`config.mk`:
```
export PLATFORM = ihp-sg13g2
export DESIGN_NAME = guarded_updown_counter
export DESIGN_NICKNAME = d
export VERILOG_FILES = /design/src/rtl/guarded_counter_pkg.sv /design/src/rtl/residue_fold.sv /design/src/rtl/guarded_updown_counter.sv
export SDC_FILE = /design/constraint.sdc
export NUM_CORES = 1
export LEC_CHECK = 0
export BUFFER_PORTS_ARGS = -buffer_cell sg13g2_buf_2
export CAP_MARGIN = 25
export CORE_MARGIN = 20
export CORE_UTILIZATION = 30
export CTS_CLUSTER_DIAMETER = 50
export DETAILED_ROUTE_END_ITERATION = 8
export PLACE_DENSITY_LB_ADDON = 0.2
export SLEW_MARGIN = 5
export SYNTH_ARGS = -nofsm -noshare
export SYNTH_HDL_FRONTEND = slang
export SYNTH_SLANG_ARGS = --single-unit
```
`constraint.sdc`:
```
create_clock -name clk -period 2.4 [get_ports clk]
set_input_delay 0.12 -clock clk [delete_from_list [all_inputs] [get_ports clk]]
set_output_delay 0.12 -clock clk [all_outputs]
set_load 0.05 [all_outputs]
```
`src/rtl/guarded_counter_pkg.sv`:
```
// Shared helpers for the guarded up/down counter.
//   res_modulus  : check modulus M = 2^G-1 for a G-bit residue
//   res_mod      : value mod M, used to build elaboration-time residue constants
//   params_legal : parameter sanity check applied by the top at elaboration
package guarded_counter_pkg;

    function automatic int unsigned res_modulus(input int unsigned g);
        return (32'd1 << g) - 32'd1;
    endfunction

    function automatic int unsigned res_mod(input longint unsigned value, input int unsigned g);
        longint unsigned m;
        m = longint'(res_modulus(g));
        return int'(value % m);
    endfunction

    // G must be at least 2 (M=1 would check nothing) and no wider than the count.
    function automatic bit params_legal(input int unsigned width, input int unsigned g);
        return (g >= 2) && (g <= width) && (g <= 31);
    endfunction

endpackage

```
`src/rtl/residue_fold.sv`:
```
// Combinational mod-(2^G-1) reduction of a WIDTH-bit value.
// Adds the G-bit chunks with end-around carry, then maps the all-ones
// encoding (the second representation of zero) to zero.
//   value_i : value to reduce
//   fold_o  : value_i mod (2^GUARD_BITS-1), always in 0..2^G-2
module residue_fold #(
    parameter int unsigned WIDTH      = 8,
    parameter int unsigned GUARD_BITS = 2
) (
    input  logic [WIDTH-1:0]      value_i,
    output logic [GUARD_BITS-1:0] fold_o
);

    localparam int unsigned NumChunks = (WIDTH + GUARD_BITS - 1) / GUARD_BITS;
    localparam int unsigned PadWidth  = NumChunks * GUARD_BITS;

    logic [PadWidth-1:0]   padded;
    logic [GUARD_BITS-1:0] acc;
    logic [GUARD_BITS:0]   sum;

    always_comb begin
        padded = PadWidth'(value_i);
        acc    = '0;
        sum    = '0;
        for (int unsigned i = 0; i < NumChunks; i++) begin
            sum = {1'b0, acc} + {1'b0, padded[i*GUARD_BITS +: GUARD_BITS]};
            // Re-adding the carry cannot overflow again: low part is <= 2^G-2 when carry is set.
            acc = sum[GUARD_BITS-1:0] + GUARD_BITS'(sum[GUARD_BITS]);
        end
        fold_o = (&acc) ? '0 : acc;
    end

endmodule

```
`src/rtl/guarded_updown_counter.sv`:
```
// Up/down counter with enable, synchronous load and wrap at MAX_VALUE, guarded by
// an independently stepped mod-(2^G-1) residue register checked every cycle.
//   clk, rstn        : clock, synchronous active-low reset
//   en, up           : count enable and direction (1 = up)
//   load, load_value : synchronous load (saturated to MAX_VALUE)
//   clear_err        : clears err_sticky when no mismatch is present
//   inj_en, inj_mask : XOR fault injected into the next count only
//   out, residue     : count and shadow residue
//   tc               : terminal count (combinational)
//   err, err_sticky  : registered mismatch pulse and latched error
module guarded_updown_counter
    import guarded_counter_pkg::*;
#(
    parameter int unsigned      WIDTH      = 8,
    parameter int unsigned      GUARD_BITS = 2,
    parameter logic [WIDTH-1:0] MAX_VALUE  = {WIDTH{1'b1}}
) (
    input  logic                  clk,
    input  logic                  rstn,
    input  logic                  en,
    input  logic                  up,
    input  logic                  load,
    input  logic [WIDTH-1:0]      load_value,
    input  logic                  clear_err,
    input  logic                  inj_en,
    input  logic [WIDTH-1:0]      inj_mask,
    output logic [WIDTH-1:0]      out,
    output logic [GUARD_BITS-1:0] residue,
    output logic                  tc,
    output logic                  err,
    output logic                  err_sticky
);

    if (!params_legal(WIDTH, GUARD_BITS)) begin : g_bad_params
        $error("guarded_updown_counter: GUARD_BITS must satisfy 2 <= GUARD_BITS <= WIDTH");
    end

    // Residue of the wrap-down target, and the largest legal residue (M-1).
    localparam logic [GUARD_BITS-1:0] MaxRes =
        GUARD_BITS'(res_mod(64'(MAX_VALUE), GUARD_BITS));
    localparam logic [GUARD_BITS-1:0] ResTop =
        GUARD_BITS'(res_modulus(GUARD_BITS) - 32'd1);

    logic [WIDTH-1:0]      count_q, count_d, count_step, load_sat;
    logic [GUARD_BITS-1:0] res_q, res_d, load_res, count_res;
    logic                  err_q, err_d, sticky_q, sticky_d;
    logic                  at_max, at_zero, mismatch;

    assign load_sat = (load_value > MAX_VALUE) ? MAX_VALUE : load_value;
    assign at_max   = (count_q == MAX_VALUE);
    assign at_zero  = (count_q == '0);

    residue_fold #(
        .WIDTH      (WIDTH),
        .GUARD_BITS (GUARD_BITS)
    ) u_fold_load (
        .value_i (load_sat),
        .fold_o  (load_res)
    );

    residue_fold #(
        .WIDTH      (WIDTH),
        .GUARD_BITS (GUARD_BITS)
    ) u_fold_check (
        .value_i (count_q),
        .fold_o  (count_res)
    );

    assign mismatch = (count_res != res_q);

    // The residue steps on its own; it only re-reads the count path on load.
    always_comb begin
        count_step = count_q;
        res_d      = res_q;
        if (load) begin
            count_step = load_sat;
            res_d      = load_res;
        end else if (en && up) begin
            if (at_max) begin
                count_step = '0;
                res_d      = '0;
            end else begin
                count_step = count_q + WIDTH'(1);
                res_d      = (res_q == ResTop) ? '0 : res_q + GUARD_BITS'(1);
            end
        end else if (en) begin
            if (at_zero) begin
                count_step = MAX_VALUE;
                res_d      = MaxRes;
            end else begin
                count_step = count_q - WIDTH'(1);
                res_d      = (res_q == '0) ? ResTop : res_q - GUARD_BITS'(1);
            end
        end
        count_d  = inj_en ? (count_step ^ inj_mask) : count_step;
        err_d    = mismatch;
        // Set wins over clear.
        sticky_d = mismatch | (sticky_q & ~clear_err);
    end

    always_ff @(posedge clk) begin
        if (!rstn) begin
            count_q  <= '0;
            res_q    <= '0;
            err_q    <= 1'b0;
            sticky_q <= 1'b0;
        end else begin
            count_q  <= count_d;
            res_q    <= res_d;
            err_q    <= err_d;
            sticky_q <= sticky_d;
        end
    end

    assign out        = count_q;
    assign residue    = res_q;
    assign err        = err_q;
    assign err_sticky = sticky_q;
    assign tc         = en & ~load & ((up & at_max) | (~up & at_zero));

endmodule

```
==> flow_results.org, run 1 <==
** Cells and area
- Layout-stage area growth over the synthesis result :: 7.27%
- Layout Cell Area excl Fill :: 3830 µm²
- Post-layout net count :: 379
- Fill cell instance count of the final layout :: 831
- Most common cell after layout, fill and taps aside :: nor2_1
- The library cells used most frequently in the layout, excluding fill and tap cells, are 36 x nor2_1, 35 x buf_2, 30 x nand2_1, 30 x o21ai_1, 24 x buf_1.
- Of the cells placed in the final design, the portion with a size suffix greater than 1 is 0.130.
- Measured on the finished design, the core utilization comes to 0.333.
- Antenna Diode Count :: 0

** Critical path
- The number of buffers and inverters on the critical path is 2.
- For the worst setup path, the data required time is 2.45 ns.
- The kind of cell with the highest combined delay along the critical path is simple AND/OR/NAND/NOR gates.
- Data arrives at the worst endpoint at 1.73 ns.
- Worst-path cell chain :: buf_1 -> buf_1 -> nand2b_1 -> nor3_1 -> nor3_1 -> and4_1 -> nor2b_2 -> a22oi_1 -> o21ai_1 -> a21oi_1
- Tracing the worst setup path back leads to its startpoint at out[5].
- The largest individual stage delay along the critical path comes from the cell dfrbpq_1.
- On the worst path, the slowest cell contributes a delay of 0.22 ns.
- Type of the worst setup path :: flop to flop
- In this run the critical register-to-register path is launched from out[5].
- CP endpoint kind :: flop
- CP Launch Type :: flop
- In this run the worst path has a maximum fanout of 8.

** STA
- Number of max-slew violations in the final report :: 0
- Setup total negative slack :: 0 ns
- Static timing analysis puts the maximum clock frequency at 0.596 GHz.
- Final worst path period need :: 1.68 ns
- Across all hold checks on the routed design, the worst slack comes to 0.135 ns.
- Share of the clock period used by the worst path :: 0.699
- Number of hold violations in the final report :: 0
- RSZ-0062 raised after global routing :: no
- Actual transition at the worst max-transition pin :: 0.260 ns
- Setup violations remaining at the end of the flow were counted as 0.
- Pins over their fanout limit :: 0
- In this run the tightest slew margin relative to its limit is 0.896.
- Across all setup checks in the final design, the least slack found is 0.721 ns.
- Between clock sinks in the finished design, the worst skew comes to 0.000949 ns.

** Global routing
- The first global-routing pass estimated 12,000 µm of wire.
- Summed over all layers, the global routing overflow is 0.
- The via count of the first global-routing pass came to 2,082.
- GRT Util Overall :: 0.0460
- The initial antenna violation count is 0.
- Maximum number of pins on one net before global-route repair :: 9

** Synthesis
- The cell area that synthesis handed to floorplanning was 3570 µm².
- Proportion of synthesized chip area in sequential cells :: 0.165
- Avg Cell Area, Syn :: 11.7 µm²
- For this run, the number of Yosys warnings is 1.
- Synthesis produced a netlist whose cell count is 304.
- After synthesis the netlist holds a flip-flop and latch count of 12.
- Number of library cell types mapped by synthesis :: 35

** Pwr
- Summed over all cells, the static leakage comes to 479 nW.
- Peak supply drop :: 0.00119 V
- Total power per unit cell area :: 204 nW/µm²

** Floorplanning
- Across the placement rows, the number of tap cells is 0.
- Row Count :: 28
- Top-level port count :: 36
- The die is 149 µm tall.
- The floorplan step set the die width to 149 µm.
- Die footprint :: 22,200 µm²
- Effective utilization at floorplan :: 0.311
- In this run the standard cell core region covers 11,500 µm².

** Placed design
- Summed over all nets, the half-perimeter wirelength after detailed placement is 6400 µm.
- The congestion estimate from routability-driven global placement came to 0.498.
- Worst Setup Slack post-DPL :: 0.743 ns
- Post-placement cell area :: 3780 µm²
- The count of buffers added on input and output ports is 35.

** Run
- Count of max-cap constraint violations :: 0

** Clocking
- The number of gates resized after CTS was 0.
- Buffer depth of the longest clock path :: 2
- The number of clock buffers added by TritonCTS is 3.
- H-tree levels :: 1
- TritonCTS clock tree :: built
- Later-pin clock latency in the skew report :: 0.17 ns
- Post-CTS Setup Bufs :: 0
- Clock slew seen by the registers of the worst setup and hold paths :: 0.05 ns
- Clock tree synthesis found a total of 12 sinks.
- CTS placed an instance of buf_4 at the clock tree root.
- Number of buffers inserted by hold repair at cts :: 0

** Worst hold path
- The startpoint identified for the worst hold timing path is rstn.
- The path class of the tightest hold or removal check is input port to flop.

** Drt
- Average detailed-routed wire length per instance :: 21.7 µm
- Routed length on Metal3 :: 3040 µm
- Before antenna repair, the detailed router went through 4 iterations.
- For this block, wires on Metal2 add up to 4460 µm.
- The detail route stage leaves a number of antenna-violating nets equal to 0.
- Metal4 layer wire length in the routed design :: 165 µm
- The first routing iteration left 75 violations.
- The final route contains 2,084 vias.
- The routed design has 7670 µm of wire.
- # DRC :: 0
- Via density per instance :: 5.89

** Status
- Status :: complete, no violations
==> power by group <==
group,switching [mW],internal [mW]
logic,0.222,0.143
registers,0.0185,0.305
clock network,0.0438,0.0461
==> worst reg2reg max path, stage delays in order, from the launching register on <==
cell and delay [ns]:
dfrbpq_1 0.22, buf_1 0.18, buf_1 0.19, nand2b_1 0.12, nor3_1 0.05, nor3_1 0.11, and4_1 0.21, nor2b_2 0.15
a22oi_1 0.09, o21ai_1 0.15, a21oi_1 0.09
==> through the flow <==
step           std cells  power [mW]
3_5_place_dp         351       0.691
6_report             354       0.779
5_1_grt              354       0.827
2_1_floorplan        315       0.626
3_3_place_gp         351       0.693
4_1_cts              354       0.785
==> final timing paths <==
check / endpoint / slack [ns] / cells after the start
setup reg to reg: err_sticky / 0.72 / 10
hold / removal: residue[0] / 0.13 / 3
setup / recovery: err_sticky / 0.72 / 10
hold reg to reg: err_sticky / 0.33 / 2
==> logic make-up after synthesis <==
group           synth area share
simple gates               0.376
buf+inv                    0.123
other cells              0.00203
mux                       0.0315
xor+xnor                   0.106
flops                      0.165
compound gates             0.197
==> registers in the layout, summed over array words and instances, names as in the netlist <==
name and cells:
err 1, err_sticky 1, out 8, residue 2
==> cells in the mapped netlist <==
master	number	area, µm²
or2_2	1	10.9
a21oi_1	21	191
nor4_2	2	43.5
nor3_1	14	127
nand4_1	4	43.5
buf_1	6	43.5
a21o_1	2	25.4
nor2_1	36	261
buf_2	3	27.2
and4_1	1	14.5
and3_1	3	38.1
mux2_1	4	72.6
nand3b_1	5	63.5
o21ai_1	30	272
nand3_1	10	90.7
mux2_2	2	39.9
inv_2	1	7.26
nor3_2	1	16.3
tiehi	1	7.26
xnor2_1	14	203
a22oi_1	13	141
nand2b_1	11	99.8
or4_1	2	29.0
or2_1	2	18.1
nor2b_2	1	12.7
a221oi_1	5	72.6
dfrbpq_1	12	588
nand2_1	30	218
inv_1	14	76.2
and2_1	11	99.8
nor2b_1	11	99.8
nor4_1	5	54.4
buf_8	9	212
xor2_1	12	174
buf_4	5	72.6
==> cell type report <==
cell class	count	area, µm²	area share
clock buffer	3	43.5	0.0114
inverter	15	83.5	0.0218
multi-input combinational	253	2530	0.662
sequential	12	588	0.154
tie	12	87.1	0.0228
timing repair buffer	59	492	0.128
==> layer usage <==
metal,vias to the layer above,part of all wire,global-route usage
Metal4,0,0.022,0
Metal2,917,0.58,0.127
Metal3,25,0.40,0.0646
Metal5,-,0,0
Metal1,1142,-,-
No activity file was read; power rests on OpenSTA's default activity.
==> inputs of run 2 (changes only) <==
- clock period: 2.4 -> 1.4 ns (I/O delays scaled with it)
==> run 2 against run 1 <==
The run now ends with setup timing unresolved. Final cell count up 7.9%. Hold slack lost 0.052 ns. Combinational power is 93% higher. Via count grew 6.0%. Final area up 9.2%. Worst setup slack got worse by 0.73 ns. Highest routed layer unchanged.
==> flow_results.org, run 2 (synthesis results as in run 1) <==
** Cells and area
- Top library cells by usage in the layout, fill and taps aside :: 46 x buf_2, 34 x nor2_1, 34 x buf_1, 30 x nand2_1, 30 x o21ai_1
- The layout net count is 406 (+7.1%).
- The number of flip-flops in the largest register came to 8 (unchanged).
- Most common cell after layout, fill and taps aside :: buf_2
- The share of layout cells above drive strength 1 came to 0.196 (+0.0664).
- Layout-stage area growth over the synthesis result :: 17.2%
- The number of antenna diodes is 0 (unchanged).

** Pwr
- The power consumption came to 1.44 mW (+84%).
- The leakage power is 462 nW (-3.7%).
- Total power per unit cell area :: 344 nW/µm² (+69%)
- Peak supply drop :: 0.00345 V (+190%)

** Status
- Violations in the final reports :: setup timing
- Status :: finished with violations

** Drt
- Via density per instance :: 5.78 (-1.8%)
- Initial DRC Count :: 140 (+87%)
- The number of iterations in the first detailed-routing pass is 4 (unchanged).
- DRT Wirelength :: 7950 µm (+3.7%)
- # DRC :: 0 (unchanged)
- The via count of the routed design came to 2,209 (+6.0%).
- Average detailed-routed wire length per instance :: 20.8 µm (-3.9%)
- Antenna viol nets, final :: 0 (unchanged)

** Critical path
- The startpoint identified for the worst register-to-register timing path is out[0].
- The required time at the worst-slack endpoint was 1.46 ns (-0.99 ns).
- Largest fanout on the critical path :: 8 (unchanged)
- Type of the worst setup path :: flop to flop
- The arrival time reported for the critical path endpoint came to 1.47 ns (-0.26 ns).
- Worst setup startpoint :: out[0]
- STA classifies the critical path startpoint as a flop.
- STA classifies the critical path endpoint as a flop.

** STA
- Setup ws final :: -0.0101 ns (-0.731 ns)
- Final worst path period need :: 1.41 ns (-0.269 ns)
- The final sum of negative setup slack was -0.0101 ns (-0.0101 ns).
- The worst-case headroom to the max-slew limit is 0.905 (+0.00897).
- The max-fanout violation count came to 0 (unchanged).
- The final count of negative-setup-slack endpoints was 1 (+1).
- The part of the cycle the worst path needs came to 1.01 (+0.308).
- FMAX :: 0.709 GHz (+19%)
- Fin Clk Skew :: 0.00383 ns (+0.00288 ns)
- The number of hold violations in the final report was 0 (unchanged).
- RSZ-0062 raised after global routing :: yes
- Number of max-slew violations in the final report :: 0 (unchanged)
- The slew of the pin with the lowest slew margin is 0.237 ns (-0.0225 ns).

** Floorplanning
- The boundary pin count is 36 (unchanged).
- The area of the core region is 11,500 µm² (unchanged).
- Die span in x :: 149 µm (unchanged)
- The area of the die was 22,200 µm² (unchanged).
- Effective utilization at floorplan :: 0.311 (unchanged)
- Row Count :: 28 (unchanged)
- The die boundary height is 149 µm (unchanged).
- Taps Inserted :: 0 (unchanged)

** Clocking
- The level count of the clock H-tree was 1 (unchanged).
- The number of hold buffers added after CTS was 0 (unchanged).
- Total clock sinks :: 12 (unchanged)
- Num CTS Buffers :: 3 (unchanged)
- The clock slew seen by the registers of the worst setup and hold paths was 0.05 ns (about the same).
- Buffer depth of the longest clock path :: 2 (unchanged)
- TritonCTS clock tree :: built
- The tree is rooted in a buf_4.
- Later-pin clock latency in the skew report :: 0.18 ns (about the same)

** Run
- The number of violations of the max-capacitance limit is 0 (unchanged).

** Global routing
- The combined global-route utilization of all metal layers was 0.0485 (+0.00243).
- Wire length of the first global-routing pass :: 12,800 µm (+6.8%)
- The via count of the first global-routing pass came to 2,224 (+6.8%).
- Initial antenna violation count :: 0 (unchanged)
- The global route total overflow was 0 (unchanged).
- Maximum number of pins on one net before global-route repair :: 9 (unchanged)

** Worst hold path
- The startpoint identified for the worst hold timing path is rstn.
- The tightest min-delay check is of the input port to flop type.

** Placed design
- Port Buffers :: 35 (unchanged)
- The weighted congestion reported at the end of routability-driven placement is 0.487 (-2.1%).
- Estimated wirelength of the detail-placed design :: 6650 µm (+3.9%)
[run 2: what timing repair did]
action	in CTS	in global routing
setup buffers	3	5
gates resized for setup	1	7
pin swaps	2	7
setup endpoints to repair	1	5
[run 2: layout make-up]
class                   count  area [µm²]
repair buffers             86         804
inverters                  15        83.5
tie cells                  12        87.1
multi-input cells         253        2560
clock buffers               4        50.8
fillers                   821        7300
flip-flops and latches     12         599
[run 2: critical path, stage by stage (launching register included)]
cell,delay (ns)
dfrbpq_2,0.23
buf_8,0.09
xnor2_1,0.11
a221oi_1,0.18
nor2b_2,0.15
nor4_2,0.05
buf_2,0.09
nor2b_2,0.07
a22oi_1,0.09
o21ai_1,0.15
a21oi_1,0.09
[run 2: report_power, final]
group / switching [mW] / total, mW / internal, mW
Combinational: 0.395 / 0.706 / 0.311
Sequential: 0.0347 / 0.562 / 0.528
Clock: 0.0808 / 0.168 / 0.0871
Total: 0.510 / 1.44 / 0.926
[run 2: worst paths after layout]
| kind | end | slack [ns] | cells after the start |
|---|---|---|---|
| worst max-delay path | err_sticky | -0.01 | 10 |
| worst min-delay path | residue[0] | 0.08 | 3 |
| worst max register to register | err_sticky | -0.01 | 10 |
| worst min register to register | err_sticky | 0.32 | 2 |
[run 2: routing by layer]
metal,GRT usage,wire [µm]
Metal2,0.133,4670
Metal3,0.0681,3120
Metal4,0.00106,161
Metal5,0,0
[run 2: through the flow]
step                hold slack (ns)  cells  worst slack, ns   util  cell area, µm²
floorplan                     0.157    315           0.0133      -            3660
global placement              0.265    370           0.0173  0.352            4040
detailed placement            0.271    370           0.0143  0.352            4040
CTS                          0.0778    377          0.00447  0.359            4120
global route                 0.0888    382          -0.0841  0.364            4180
finish                       0.0826    382          -0.0101  0.364            4180
